$ cat config.mk
export PLATFORM = asap7
export DESIGN_NAME = dma_window_responder
export DESIGN_NICKNAME = d
export VERILOG_FILES = /design/src/rtl/dma_window_responder.sv
export SDC_FILE = /design/constraint.sdc
export NUM_CORES = 1
export LEC_CHECK = 0
export BUFFER_PORTS_ARGS = -buffer_cell BUFx2_ASAP7_75t_R
export CAP_MARGIN = 20
export CORE_ASPECT_RATIO = 1.5
export CORE_UTILIZATION = 40
export CORNER = BC
export CTS_CLUSTER_SIZE = 40
export DETAILED_ROUTE_END_ITERATION = 10
export PLACE_DENSITY_LB_ADDON = 0.15
export SLEW_MARGIN = 10
export SYNTH_ARGS = -nofsm -noshare
export SYNTH_HDL_FRONTEND = slang
export SYNTH_SLANG_ARGS = --single-unit
$ cat constraint.sdc
# times in ps, capacitances in fF
create_clock -name clk -period 240 [get_ports clk]
set_input_delay 24 -clock clk [delete_from_list [all_inputs] [get_ports clk]]
set_output_delay 24 -clock clk [all_outputs]
set_load 5 [all_outputs]
$ cat src/rtl/dma_window_responder.sv
// dma_window_responder
//
// Responder end of the CNN-controller DMA request interface. It accepts one
// request per 4-phase start/finish handshake. A read request fetches a KxK
// window from the single-port feature-map RAM into the window register:
// K = 2 for pooling reads, K = WIN otherwise. A write request stores one
// result word to RAM.
//
// Ports
//   clk, rst        rising-edge clock, synchronous active-high reset
//   dma_start       request level, held by the initiator until dma_finish
//   dma_write       1 = single-word write, 0 = window read
//   dma_pooling     read only: 1 = 2x2 window, 0 = WINxWIN window
//   dma_base_addr   top-left pixel address (read) or target address (write)
//   dma_row_stride  words per image row
//   dma_wdata       word to write
//   dma_finish      request complete, held until dma_start drops
//   dma_busy        high in every state except IDLE
//   window          row-major, entry (r,c) at [(r*WIN+c)*DATA_W +: DATA_W]
//   mem_en, mem_we  RAM access enable / write enable
//   mem_addr        RAM word address
//   mem_wdata       RAM write data
//   mem_rdata       RAM read data, valid one cycle after a read access
module dma_window_responder #(
  parameter int DATA_W   = 16,
  parameter int ADDR_W   = 16,
  parameter int WIN      = 5,
  parameter int STRIDE_W = 6
) (
  input  logic                      clk,
  input  logic                      rst,
  input  logic                      dma_start,
  input  logic                      dma_write,
  input  logic                      dma_pooling,
  input  logic [ADDR_W-1:0]         dma_base_addr,
  input  logic [STRIDE_W-1:0]       dma_row_stride,
  input  logic [DATA_W-1:0]         dma_wdata,
  output logic                      dma_finish,
  output logic                      dma_busy,
  output logic [WIN*WIN*DATA_W-1:0] window,
  output logic                      mem_en,
  output logic                      mem_we,
  output logic [ADDR_W-1:0]         mem_addr,
  output logic [DATA_W-1:0]         mem_wdata,
  input  logic [DATA_W-1:0]         mem_rdata
);

  localparam int CNT_W = $clog2(WIN);
  localparam int NENT  = WIN * WIN;
  localparam int IDX_W = $clog2(NENT);
  localparam logic [CNT_W-1:0] WIN_LAST  = CNT_W'(WIN - 1);
  localparam logic [CNT_W-1:0] POOL_LAST = CNT_W'(1);

  typedef enum logic [2:0] {
    IDLE,
    RD_ISSUE,
    RD_DRAIN,
    WR,
    DONE
  } state_t;

  state_t state;
  state_t next_state;

  logic [ADDR_W-1:0]   base_reg;
  logic [STRIDE_W-1:0] stride_reg;
  logic [DATA_W-1:0]   wdata_reg;
  logic [CNT_W-1:0]    k_last;
  logic [ADDR_W-1:0]   row_base;
  logic [CNT_W-1:0]    r_cnt;
  logic [CNT_W-1:0]    c_cnt;
  logic                cap_valid;
  logic [IDX_W-1:0]    cap_idx;
  logic                issue_last;

  assign issue_last = (r_cnt == k_last) && (c_cnt == k_last);
  assign dma_busy   = (state != IDLE);

  always_ff @(posedge clk) begin
    if (rst) begin
      state <= IDLE;
    end else begin
      state <= next_state;
    end
  end

  // RAM outputs are decoded from the state so that a reset drops mem_en and
  // mem_we on the same edge that returns the FSM to IDLE.
  always_comb begin
    next_state = state;
    mem_en     = 1'b0;
    mem_we     = 1'b0;
    mem_addr   = '0;
    mem_wdata  = '0;
    case (state)
      IDLE: begin
        if (dma_start) begin
          next_state = dma_write ? WR : RD_ISSUE;
        end
      end
      RD_ISSUE: begin
        mem_en   = 1'b1;
        mem_addr = row_base + ADDR_W'(c_cnt);
        if (issue_last) begin
          next_state = RD_DRAIN;
        end
      end
      RD_DRAIN: begin
        next_state = DONE;
      end
      WR: begin
        mem_en     = 1'b1;
        mem_we     = 1'b1;
        mem_addr   = base_reg;
        mem_wdata  = wdata_reg;
        next_state = DONE;
      end
      DONE: begin
        // Leaving needs finish already shown, so a start that dropped
        // mid-transfer still sees a finish pulse.
        if (dma_finish && !dma_start) begin
          next_state = IDLE;
        end
      end
      default: begin
        next_state = IDLE;
      end
    endcase
  end

  // Request latch, issue counters, read-data capture and finish flag.
  // Row addresses are accumulated by adding the stride once per row, and
  // wrap modulo 2^ADDR_W naturally. Each issue records its window index so
  // the returning word lands in the right entry one cycle later.
  always_ff @(posedge clk) begin
    if (rst) begin
      base_reg   <= '0;
      stride_reg <= '0;
      wdata_reg  <= '0;
      k_last     <= WIN_LAST;
      row_base   <= '0;
      r_cnt      <= '0;
      c_cnt      <= '0;
      cap_valid  <= 1'b0;
      cap_idx    <= '0;
      dma_finish <= 1'b0;
      window     <= '0;
    end else begin
      dma_finish <= (state == DONE) && (next_state == DONE);
      cap_valid  <= (state == RD_ISSUE);
      cap_idx    <= IDX_W'(r_cnt) * IDX_W'(WIN) + IDX_W'(c_cnt);

      case (state)
        IDLE: begin
          if (dma_start) begin
            base_reg   <= dma_base_addr;
            stride_reg <= dma_row_stride;
            wdata_reg  <= dma_wdata;
            k_last     <= dma_pooling ? POOL_LAST : WIN_LAST;
            row_base   <= dma_base_addr;
            r_cnt      <= '0;
            c_cnt      <= '0;
            // A pooling read only refills the top-left 2x2, so the rest
            // of the window is zeroed for the consumers.
            if (!dma_write && dma_pooling) begin
              for (int r = 0; r < WIN; r++) begin
                for (int c = 0; c < WIN; c++) begin
                  if (r > 1 || c > 1) begin
                    window[(r*WIN+c)*DATA_W +: DATA_W] <= '0;
                  end
                end
              end
            end
          end
        end
        RD_ISSUE: begin
          if (c_cnt == k_last) begin
            c_cnt    <= '0;
            r_cnt    <= r_cnt + 1'b1;
            row_base <= row_base + ADDR_W'(stride_reg);
          end else begin
            c_cnt <= c_cnt + 1'b1;
          end
        end
        default: begin
        end
      endcase

      if (cap_valid) begin
        for (int i = 0; i < NENT; i++) begin
          if (cap_idx == IDX_W'(i)) begin
            window[i*DATA_W +: DATA_W] <= mem_rdata;
          end
        end
      end
    end
  end

endmodule

==> impl_metrics.py, run 1 <==
metrics = {
    "run_status": {
        "run_status": "complete, but fails checks",
        "failed_checks": "negative setup slack",
    },
    "floorplan": {
        "initial_cell_density_of_the_core_pct": 40.45,
        "coreArea_um2": 812.5,
        "fp-row-count": 129,
        "die-width_um": 25.40,
        "io-pin-count": 495,
        "die_area_um2": 942.6,
        "die_span_y_um": 37.11,
    },
    "global_route": {
        "use_m2_pct": 28.00,
        "first_pass_grt_wire_length_um": 14110,
        "first_global_vias": 23280,
        "globalRoutem3Util_pct": 24.38,
        "globalRoute.totalOverflow": 0,
        "maximum_number_of_pins_on_one_net_before_global_route_repair": 68,
        "busiest_layer": "M2",
        "grt_util_m4_pct": 3.437,
        "globalRouteTotalUtil_pct": 11.89,
    },
    "timing": {
        "final_period_demand_of_the_worst_path_ps": 324.6,
        "hold_slack_ps": 5.227,
        "timing.final.crit_share_pct": 135.2,
        "slew_headroom_pct": 40.07,
        "final_max_slew_viol_count": 0,
        "postLayoutSetupSlackWorst_ps": -84.59,
        "rsz_0062_raised_after_global_routing": "true",
        "worst-slew-pin-transition_ps": 191.8,
        "final-setup-viol-count": 32,
        "clock-skew-final_ps": 10.42,
        "final-hold-violation-count": 0,
        "max_clock_freq_mhz": 3081,
    },
    "hold_path": {
        "whs_path_depth": 5,
        "worstHoldEndpoint": "row_base[1]",
        "holdCritStartpoint": "dma_base_addr[1]",
        "holdCritPathClass": "in2reg",
    },
    "worst_setup_path": {
        "crit_path_cell_trace": "NOR2x2 -> FAx1 -> MAJx2 -> OR4x1 -> OR3x1 -> OR3x1 -> AO32x2 -> BUFx6f",
        "critPathLaunchType": "flip-flop",
        "critPathCaptureType": "output port",
        "r2r.worst_path.cells": 6,
        "critPathMostFrequentCell": "OR3x1_ASAP7_75t_R",
        "rrSetupSlack_ps": 4,
        "timing.rr.start": "state[2]",
        "regToRegEndpoint": "window[228]",
        "worst_path_largest_cell_delay_ps": 45,
        "worst_ep_required_time_ps": 216,
        "cp_max_fo": 3,
        "worstSetupPathType": "reg2out",
        "worst_path_max_delay_cell": "DFFHQNx1_ASAP7_75t_R",
        "worstPathArrival_ps": 301,
    },
    "logic_synthesis": {
        "cell_area_after_synthesis_um2": 328.7,
        "synth_seq_cells": 472,
        "synth.net_count": 2763,
        "yosysSeqAreaShare_pct": 41.88,
        "syn_inst": 2701,
        "synth.lib_cells_used.distinct": 32,
        "yosys_warnings": 1,
        "postSynthAreaPerCell_um2": 0.1217,
    },
    "pwr": {
        "cellInternalPower_w": 0.004582,
        "switching_power_w": 0.001640,
        "share_seq_of_total_power_pct": 50.0,
        "power-per-cell-area_nw_per_um2": 15790,
        "p_comb_share_pct": 14.1,
        "net_switching_fraction_of_the_power_pct": 26.36,
        "power_leakage_nw": 265.4,
        "worst_ir_drop_vdd_uv": 7317,
        "p_clk_share_pct": 35.9,
    },
    "detailed_routing": {
        "wl_um": 9702,
        "detailedRoute.firstPassIterationCount": 4,
        "dr_total_vias": 25913,
        "wire_per_inst_um": 2.742,
        "route.detailed.drc": 0,
        "final_antenna_net_count": 0,
        "detailedRoute.firstIterationViolations": 521,
        "avgViaCountPerCell": 7.324,
    },
    "placement": {
        "portBuffers": 494,
        "detailed_place_hpwl_um": 6691,
        "place.gp.congestion": 0.5697,
    },
    "cts": {
        "clk_pin_slew_worst_paths_ps": 16,
        "max-clock-path-buffers": 3,
        "cts.root.buffer_cell": "BUFx8_ASAP7_75t_R",
        "numCtsBuffers": 24,
        "tritoncts": "built",
        "clock_sink_count": 472,
        "clock_tree.htree_level_count": 1,
        "clk-insertion-delay-late_ps": 77,
    },
    "job": {
        "maxCapViolCount": 0,
    },
    "layout": {
        "antenna_diode_count": 0,
        "largest_register": "window",
        "largest_reg_flops": 400,
        "num-nets-final": 3326,
        "post_route_cells_drive_above_1_share_pct": 32.90,
        "areaGrowthSynthToFinish_pct": 19.92,
        "finish.utilization_pct": 48.51,
    },
}
-- metal layers --
metal,vias to the layer above,wire length [um]
M6,0,0
M4,237,969
M7,-,0
M1,9733,-
M3,1601,4761
M5,0,218
M2,14342,3753
-- how the worst max path moves through the flow --
| stage | end | start | slack (ps) | cells after the start |
|---|---|---|---|---|
| floorplan | mem_addr[15] | c_cnt[0] | -11 | 8 |
| global placement | mem_addr[15] | row_base[1] | -7 | 8 |
| detailed placement | mem_addr[15] | row_base[1] | -6 | 8 |
| CTS | mem_addr[15] | c_cnt[0] | -86 | 8 |
| global route | mem_addr[15] | c_cnt[0] | -90 | 8 |
| finish | mem_addr[15] | row_base[0] | -85 | 8 |
-- per-stage QoR --
stage	worst slack (ps)	cell area (um2)	TNS, ps	std cells	power [W]
floorplan	-10.72	328.8	-10.72	2701	0.003825
global placement	-7.342	368.2	-10.86	3331	0.003987
detailed placement	-6.129	368.2	-9.164	3331	0.003992
CTS	-86.22	391.5	-1297	3530	0.006232
global route	-89.97	394.1	-1490	3538	0.006352
finish	-84.59	394.1	-1276	3538	0.006222
-- power groups by stage --
stage	combinational, W	clock [W]	sequential (W)
after floorplan	0.000628	0	0.00320
after global placement	0.000777	0	0.00321
after detailed placement	0.000782	0	0.00321
after CTS	0.000861	0.00226	0.00311
after global routing	0.000909	0.00233	0.00311
final	0.000876	0.00224	0.00311
-- critical path, delay by kind of cell, from the launching register on --
kind	cells	cell delay [ps]
AO/OA/AOI/OAI	1	26
adder cells (fa/ha/maj)	2	44
flip-flops	1	45
buffers and inverters	1	15
AND/OR/NAND/NOR	4	92
-- area by class of cell --
cell class,count,area [um2]
clock buffer,38,9.871
clock inverter,4,0.3791
fill,4261,418.4
inverter,441,19.39
multi-input combinational,1532,154.4
sequential,472,137.6
tap,258,7.523
timing repair buffer,793,64.90
-- synthesized netlist by cell type (all sizes together) --
master,instances,share of area [%]
OA21,23,0.71
OAI21,10,0.35
OAI22,5,0.22
OA221,2,0.14
AOI21,355,13
INV,441,5.9
OR5,1,0.035
OR2,13,0.35
AND3,23,0.61
BUF,257,5.7
OA211,107,3.8
OR3,353,9.4
FA,3,0.19
OA22,3,0.13
XOR2,6,0.29
AO21,85,2.3
NOR2,47,1.3
OA222,1,0.053
XNOR2,20,0.98
NAND2,397,11
AO221,4,0.18
AO32,12,0.43
AND5,3,0.11
OA31,5,0.33
MAJ,4,0.16
DFFHQN,472,42
AND2,33,0.88
OR4,9,0.28
AND4,7,0.22
-- cells by family after synthesis --
group	Yosys count	share of synthesized area [%]
buf+inv	698	11.60
fa+ha+maj	7	0.3460
xor+xnor	26	1.273
flops	472	41.88
compound gates	612	21.21
simple gates	886	23.69
-- layout by cell type, fill, tap and decap left out, types with 10 or more instances in the layout --
cell type | netlist | layout
OA21x2_ASAP7_75t_R | 23 | 23
BUFx2_ASAP7_75t_R | 254 | 622
BUFx16f_ASAP7_75t_R | 0 | 22
XNOR2x2_ASAP7_75t_R | 19 | 19
OA211x2_ASAP7_75t_R | 107 | 107
OAI21x1_ASAP7_75t_R | 10 | 10
OR2x2_ASAP7_75t_R | 13 | 13
INVx1_ASAP7_75t_R | 441 | 436
BUFx6f_ASAP7_75t_R | 1 | 73
AO32x1_ASAP7_75t_R | 12 | 11
NOR2x2_ASAP7_75t_R | 0 | 17
AND2x2_ASAP7_75t_R | 33 | 32
BUFx3_ASAP7_75t_R | 2 | 98
AO21x1_ASAP7_75t_R | 85 | 85
OR3x1_ASAP7_75t_R | 353 | 352
NOR2x1_ASAP7_75t_R | 47 | 30
AND3x1_ASAP7_75t_R | 23 | 21
NAND2x1_ASAP7_75t_R | 397 | 397
DFFHQNx1_ASAP7_75t_R | 472 | 472
AOI21x1_ASAP7_75t_R | 355 | 355
-- timing repair --
item                                    4_1_cts  5_1_grt
pin swaps                                    10        9
endpoints found under the hold margin       140        1
hold buffers                                152        1
cloned                                        1        1
setup buffers                                 4        7
resized for setup                            63       47
endpoints found under the setup margin       33       67
No activity file was read; power rests on OpenSTA's default activity.
==> run 2, diff against run 1 <==
Settings changed: CORE_UTILIZATION 40 to 51.
==> run 2 against run 1 <==
The run still ends with negative setup slack unresolved. Count of clock-buffer cells in the layout down 3. Worst setup slack improved by 7.3 ps. Fmax rose by 2.3%. Non-clock buffer count shrank 17. Die area shrank 20%. Final cell count shrank 1.4%. First-iteration DRC count rose by 15%. Wire length shrank 6.2%. Register-to-register slack lost 16 ps. Critical path type unchanged. Highest routed layer unchanged.
==> impl_metrics.py, run 2 (synthesis gave the netlist of run 1 again) <==
metrics = {
    "run_status": {
        "run_status": "complete, but fails checks",
        "failed_checks": "negative setup slack",
    },
    "timing": {
        "final_period_demand_of_the_worst_path_ps": 317.3,
        "final-hold-violation-count": 0,
        "rsz_0062_raised_after_global_routing": "true",
        "max_clock_freq_mhz": 3152,
        "worst-slew-pin-transition_ps": 181.0,
        "final-setup-viol-count": 45,
        "final_max_slew_viol_count": 0,
        "timing.final.crit_share_pct": 132.2,
        "postLayoutSetupSlackWorst_ps": -77.26,
        "slew_headroom_pct": 43.44,
        "clock-skew-final_ps": 7.633,
    },
    "layout": {
        "most_frequent_cells_in_the_layout": "BUFx2_ASAP7_75t_R (594), DFFHQNx1_ASAP7_75t_R (471), INVx1_ASAP7_75t_R (436)",
        "post_route_cells_drive_above_1_share_pct": 32.56,
        "antenna_diode_count": 0,
        "areaGrowthSynthToFinish_pct": 19.40,
        "layout.cells.most_common": "BUFx2_ASAP7_75t_R",
        "largest_register": "window",
        "num-nets-final": 3309,
        "largest_reg_flops": 400,
        "design_area_um2": 392.4,
    },
    "detailed_routing": {
        "wl_m2_um": 3290,
        "dr_total_vias": 25825,
        "detailedRoute.firstPassIterationCount": 4,
        "route.m4.wl_um": 1106,
        "wire_per_inst_um": 2.609,
        "detailedRoute.firstIterationViolations": 598,
        "wl_um": 9105,
        "avgViaCountPerCell": 7.400,
        "final_antenna_net_count": 0,
        "detailroute.wirelength.m3_um": 4476,
        "route.detailed.drc": 0,
        "highest-signal-layer": "M5",
    },
    "cts": {
        "clock_sink_count": 472,
        "numCtsBuffers": 23,
        "tritoncts": "built",
        "cts.root.buffer_cell": "BUFx8_ASAP7_75t_R",
        "max-clock-path-buffers": 3,
        "clk-insertion-delay-late_ps": 72,
        "clock_tree.htree_level_count": 1,
        "clk_pin_slew_worst_paths_ps": 15,
    },
    "job": {
        "maxCapViolCount": 0,
    },
    "worst_setup_path": {
        "cp_max_fo": 3,
        "sum_of_buffers_and_inverters_on_the_critical_path": 2,
        "crit_family": "simple AND/OR/NAND/NOR gates",
        "worst_path_max_delay_cell": "DFFHQNx1_ASAP7_75t_R",
        "critPathMostFrequentCell": "OR3x1_ASAP7_75t_R",
        "critPathLaunchType": "flip-flop",
        "regToRegEndpoint": "row_base[7]",
        "rrSetupSlack_ps": -12,
        "r2r.worst_path.cells": 11,
        "critPathCaptureType": "output port",
        "timing.rr.start": "c_cnt[0]",
        "worst_ep_required_time_ps": 216,
        "worstSetupPathType": "reg2out",
        "crit_path_cell_trace": "INVx2 -> FAx1 -> MAJx2 -> OR4x1 -> OR3x1 -> OR3x1 -> AO32x2 -> BUFx6f",
        "cp.depth": 8,
        "worstPathArrival_ps": 293,
        "worst_path_largest_cell_delay_ps": 42,
    },
    "pwr": {
        "power_leakage_nw": 267.2,
        "p_clk_share_pct": 36.3,
        "cellInternalPower_w": 0.004606,
        "share_seq_of_total_power_pct": 49.8,
        "totalPowerFinal_w": 0.006242,
        "net_switching_fraction_of_the_power_pct": 26.21,
        "switching_power_w": 0.001636,
        "worst_ir_drop_vdd_uv": 8664,
        "p_comb_share_pct": 13.9,
        "power-per-cell-area_nw_per_um2": 15910,
    },
    "global_route": {
        "first_global_vias": 23453,
        "globalRoute.totalOverflow": 0,
        "first_pass_grt_wire_length_um": 13390,
        "globalRouteTotalUtil_pct": 13.91,
        "maximum_number_of_pins_on_one_net_before_global_route_repair": 67,
    },
    "floorplan": {
        "coreArea_um2": 636.6,
        "die-width_um": 22.73,
        "io-pin-count": 495,
        "die_area_um2": 752.1,
        "die_span_y_um": 33.09,
        "initial_cell_density_of_the_core_pct": 51.63,
        "fp-row-count": 114,
    },
    "hold_path": {
        "worstHoldEndpoint": "window[382]",
        "holdCritStartpoint": "mem_rdata[14]",
        "holdCritPathClass": "in2reg",
        "whs_path_depth": 3,
    },
    "placement": {
        "portBuffers": 494,
        "dpl_cell_area_um2": 365.6,
        "detailed_place_hpwl_um": 6196,
        "place.gp.congestion": 0.5821,
    },
}
[run 2: cell types whose count changed in the layout (fill, tap and decap cells not counted), sizes merged]
cell / delta
BUF: -20
AND3: +2
AND2: -1
INV: +1
[run 2: worst max-delay path by stage]
stage / to / slack [ps] / startpoint
finish: mem_addr[15] / -77 / row_base[1]
global route: mem_addr[15] / -88 / c_cnt[1]
CTS: mem_addr[15] / -81 / c_cnt[0]
detailed placement: mem_addr[15] / -6 / c_cnt[0]
global placement: mem_addr[15] / -8 / row_base[1]
floorplan: mem_addr[15] / -11 / c_cnt[0]
[run 2: through the flow]
step           worst slack (ps)  hold WS [ps]  TNS [ps]  utilization [%]  instances
2_1_floorplan            -10.72         27.17    -10.72                -       2701
3_3_place_gp             -7.569         42.59    -9.006            57.44       3290
3_5_place_dp             -5.714         42.92    -5.714            57.44       3290
4_1_cts                  -80.84       0.09747     -1195            61.19       3471
5_1_grt                  -87.98         1.749     -1647            61.65       3490
6_report                 -77.26         3.824     -1219            61.65       3490
[run 2: tightest hold or removal path, cell delays in order]
cell,delay [ps]
BUFx2_ASAP7_75t_R,32
NAND2x1_ASAP7_75t_R,23
AOI21x1_ASAP7_75t_R,8
[run 2: timing repair]
item	4_1_cts	5_1_grt
hold buffers	133	0
setup buffers	5	17
setup endpoints to repair	33	56
cloned	3	2
pin swaps	7	17
gates resized for setup	92	40
endpoints found under the hold margin	106	0
[run 2: cell type report]
type / count / area (um2)
inverters: 441 / 19.38
clock buffers: 35 / 9.929
fillers: 3392 / 244.2
clock inverters: 5 / 0.6124
well taps: 228 / 6.648
multi-input cells: 1533 / 154.4
repair buffers: 776 / 63.85
flip-flops and latches: 472 / 137.7
[run 2: layer usage]
layer | up-vias | GRT usage [%]
M2 | 14087 | 32.40
M6 | 0 | 0
M4 | 254 | 4.249
M7 | - | 0
M1 | 9702 | -
M5 | 0 | 2.444
M3 | 1782 | 28.67
[run 2: power by group through the flow]
stage                     registers, W  clock network [W]  logic [W]
final                          0.00311            0.00227   0.000865
after global placement         0.00321                  0   0.000750
after floorplan                0.00320                  0   0.000628
after CTS                      0.00311            0.00227   0.000831
after detailed placement       0.00321                  0   0.000756
after global routing           0.00311            0.00235   0.000893
==> run 3, diff against run 2 <==
Settings changed: ABC_AREA set to 1, CORE_UTILIZATION 51 to 50.
==> run 3 against run 2 <==
The flow still finishes with violations (negative setup slack). Sequential cell count unchanged. Wire length decreased by 5.3%. Sequential share of layout area increased by 3.0 points. Sequential power about the same. Worst hold slack got worse by 2.1 ps. Synthesized cell count decreased by 13%. Critical endpoint unchanged.
==> impl_metrics.py, run 3 <==
metrics = {
    "run_status": {
        "run_status": "complete, but fails checks",
        "failed_checks": "negative setup slack",
    },
    "logic_synthesis": {
        "yosys.area_share.adder_pct": 0.2038,
        "synth_simple_gate_area_share_pct": 8.347,
        "postSynthAreaPerCell_um2": 0.1271,
        "cell_area_after_synthesis_um2": 300.4,
        "synthTopCellsByArea": "DFFHQNx1_ASAP7_75t_R (46%), OA211x2_ASAP7_75t_R (17%), AO21x1_ASAP7_75t_R (10%), INVx1_ASAP7_75t_R (6.9%), BUFx2_ASAP7_75t_R (4.1%)",
        "synth-compound-area-share_pct": 31.36,
        "synthFlopType": "DFFHQNx1_ASAP7_75t_R",
        "synthDominantAreaCellType": "DFFHQNx1_ASAP7_75t_R",
        "syn_inst": 2363,
        "synth_commonest_cells": "INVx1_ASAP7_75t_R (474), DFFHQNx1_ASAP7_75t_R (472), OA211x2_ASAP7_75t_R (429)",
        "asyncSetResetFlopFracSynth_pct": 0,
        "synth.lib_cells_used.distinct": 38,
        "post-synth-top-area-fraction_pct": 45.81,
        "synth.net_count": 2425,
        "dominant_cell_by_count_in_the_synthesized_netlist": "INVx1_ASAP7_75t_R",
        "dominant_combinational_cell_family_by_area_after_synthesis": "compound AO/OA/AOI/OAI gates",
        "synthXorXnorAreaFrac_pct": 1.563,
        "yosysSeqAreaShare_pct": 45.81,
        "synth_seq_cells": 472,
        "yosys_warnings": 1,
    },
    "timing": {
        "timing.final.crit_share_pct": 127.7,
        "hold_slack_ps": 1.757,
        "final-setup-viol-count": 32,
        "max_clock_freq_mhz": 3264,
        "clock-skew-final_ps": 7.452,
        "rsz_0062_raised_after_global_routing": "true",
        "final_max_slew_viol_count": 0,
        "postLayoutSetupSlackWorst_ps": -66.36,
        "final_period_demand_of_the_worst_path_ps": 306.4,
        "final-hold-violation-count": 0,
        "worst-slew-pin-transition_ps": 142.9,
        "slew_headroom_pct": 55.35,
    },
    "global_route": {
        "busiest_layer": "M2",
        "globalRoutem3Util_pct": 29.42,
        "globalRouteTotalUtil_pct": 14.05,
        "use_m2_pct": 31.96,
        "first_global_vias": 21788,
        "globalRoute.totalOverflow": 0,
        "maximum_number_of_pins_on_one_net_before_global_route_repair": 61,
        "grt_util_m4_pct": 4.122,
        "first_pass_grt_wire_length_um": 12610,
    },
    "worst_setup_path": {
        "cp_max_fo": 4,
        "critPathCaptureType": "output port",
        "timing.rr.start": "state[2]",
        "critPathLaunchType": "flip-flop",
        "worst_ep_required_time_ps": 216,
        "r2r.worst_path.cells": 7,
        "regToRegEndpoint": "window[362]",
        "worstPathArrival_ps": 282,
        "worstSetupPathType": "reg2out",
        "rrSetupSlack_ps": 4,
    },
    "floorplan": {
        "die_span_y_um": 32.02,
        "die_area_um2": 704.9,
        "io-pin-count": 495,
        "fp-row-count": 110,
        "die-width_um": 22.01,
        "coreArea_um2": 593.4,
        "initial_cell_density_of_the_core_pct": 50.63,
    },
    "hold_path": {
        "worstHoldEndpoint": "window[361]",
        "whs_path_depth": 2,
        "holdCritStartpoint": "mem_rdata[9]",
        "holdCritPathClass": "in2reg",
    },
    "detailed_routing": {
        "dr_total_vias": 24334,
        "detailedRoute.firstIterationViolations": 460,
        "route.detailed.drc": 0,
        "final_antenna_net_count": 0,
        "wire_per_inst_um": 2.721,
        "avgViaCountPerCell": 7.681,
        "detailedRoute.firstPassIterationCount": 4,
        "wl_um": 8620,
    },
    "cts": {
        "clock_tree.htree_level_count": 1,
        "clk-insertion-delay-late_ps": 73,
        "numCtsBuffers": 23,
        "clock_sink_count": 472,
        "tritoncts": "built",
        "clk_pin_slew_worst_paths_ps": 18,
        "max-clock-path-buffers": 3,
        "cts.root.buffer_cell": "BUFx8_ASAP7_75t_R",
    },
    "pwr": {
        "power_leakage_nw": 266.4,
        "power-per-cell-area_nw_per_um2": 16410,
        "worst_ir_drop_vdd_uv": 7722,
    },
    "layout": {
        "areaGrowthSynthToFinish_pct": 20.48,
        "largest_register": "window",
        "layout.cells.most_common": "BUFx2_ASAP7_75t_R",
        "antenna_diode_count": 0,
        "num-nets-final": 2996,
        "most_frequent_cells_in_the_layout": "BUFx2_ASAP7_75t_R (607), DFFHQNx1_ASAP7_75t_R (472), INVx1_ASAP7_75t_R (469)",
        "largest_reg_flops": 400,
        "finish.utilization_pct": 60.99,
        "post_route_cells_drive_above_1_share_pct": 46.34,
        "layout.filler_cells": 3143,
    },
    "placement": {
        "place.gp.congestion": 0.5776,
        "portBuffers": 494,
        "detailed_place_hpwl_um": 5682,
    },
    "job": {
        "maxCapViolCount": 0,
    },
}
-- run 3: cell count changes after synthesis, moves of 15 or more --
cell,previous run,this run
OA21x2_ASAP7_75t_R,23,43
AO21x1_ASAP7_75t_R,85,360
NAND2x2_ASAP7_75t_R,0,15
INVx1_ASAP7_75t_R,441,474
AND2x2_ASAP7_75t_R,33,11
BUFx3_ASAP7_75t_R,2,27
NAND2x1_ASAP7_75t_R,397,132
OA211x2_ASAP7_75t_R,107,429
XOR2x2_ASAP7_75t_R,6,21
AOI21x1_ASAP7_75t_R,355,21
OR3x1_ASAP7_75t_R,353,0
OAI21x1_ASAP7_75t_R,10,27
BUFx2_ASAP7_75t_R,254,170
-- run 3: cell type report --
class | count | area [um2] | share of cell area, %
Multi-Input combinational cell | 1199 | 126.1 | 34.84
Clock buffer | 35 | 9.156 | 2.530
Inverter | 487 | 21.75 | 6.010
Sequential cell | 472 | 137.6 | 38.03
Clock inverter | 4 | 0.6561 | 0.1813
Timing Repair Buffer | 751 | 60.23 | 16.64
Tap cell | 220 | 6.415 | 1.772
-- run 3: worst max-delay path, stage by stage (launching register included) --
cell	delay [ps]
DFFHQNx1_ASAP7_75t_R	45
NOR2x2_ASAP7_75t_R	13
FAx1_ASAP7_75t_R	22
INVx1_ASAP7_75t_R	9
AO21x1_ASAP7_75t_R	17
AND3x4_ASAP7_75t_R	22
NAND2x2_ASAP7_75t_R	9
OR2x2_ASAP7_75t_R	16
XOR2x2_ASAP7_75t_R	25
OAI22x1_ASAP7_75t_R	10
BUFx3_ASAP7_75t_R	19
-- run 3: how the worst max path moves through the flow --
stage                startpoint            to  slack (ps)
floorplan              c_cnt[1]  mem_addr[15]           7
global placement    row_base[0]  mem_addr[15]           4
detailed placement  row_base[0]  mem_addr[15]           2
CTS                 row_base[0]  mem_addr[11]         -71
global route           c_cnt[0]  mem_addr[15]         -78
finish                 c_cnt[0]  mem_addr[15]         -66
-- run 3: per-stage QoR --
stage | TNS, ps | setup WS [ps] | area, um2 | total power [W] | cells
6_report | -888.6 | -66.36 | 361.9 | 0.005941 | 3168
5_1_grt | -1225 | -77.72 | 361.9 | 0.006038 | 3168
4_1_cts | -953.0 | -70.75 | 359.4 | 0.005927 | 3153
3_5_place_dp | 0 | 1.937 | 335.3 | 0.003808 | 2962
3_3_place_gp | 0 | 3.968 | 335.3 | 0.003804 | 2962
2_1_floorplan | 0 | 7.014 | 300.4 | 0.003692 | 2363
-- run 3: repair_timing --
item	4_1_cts	5_1_grt
cloned	4	0
setup buffers	9	9
hold buffers	139	6
gates resized for setup	97	34
hold endpoints to repair	66	10
setup endpoints to repair	33	41
pin swaps	16	17
-- run 3: power breakdown --
| part | switching (W) | internal (W) | total, W | leakage, nW |
|---|---|---|---|---|
| logic | 0.000414 | 0.000303 | 0.000718 | 179 |
| clock network | 0.00105 | 0.00108 | 0.00213 | 9.38 |
| registers | 0.0000506 | 0.00304 | 0.00309 | 77.6 |
| total | 0.00151 | 0.00443 | 0.00594 | 266 |
-- run 3: routing by layer --
layer / part of all wire [%] / vias up / routed length [um]
M1: - / 8946 / -
M2: 35 / 13326 / 3035
M3: 49 / 1798 / 4261
M4: 12 / 260 / 1056
M5: 3.1 / 4 / 266
M6: 0 / 0 / 0
M7: 0 / - / 0
-- run 3: logic make-up after synthesis --
logic type	after synthesis
compound gates	900
buf+inv	692
flops	472
simple gates	267
xor+xnor	29
fa+ha+maj	3
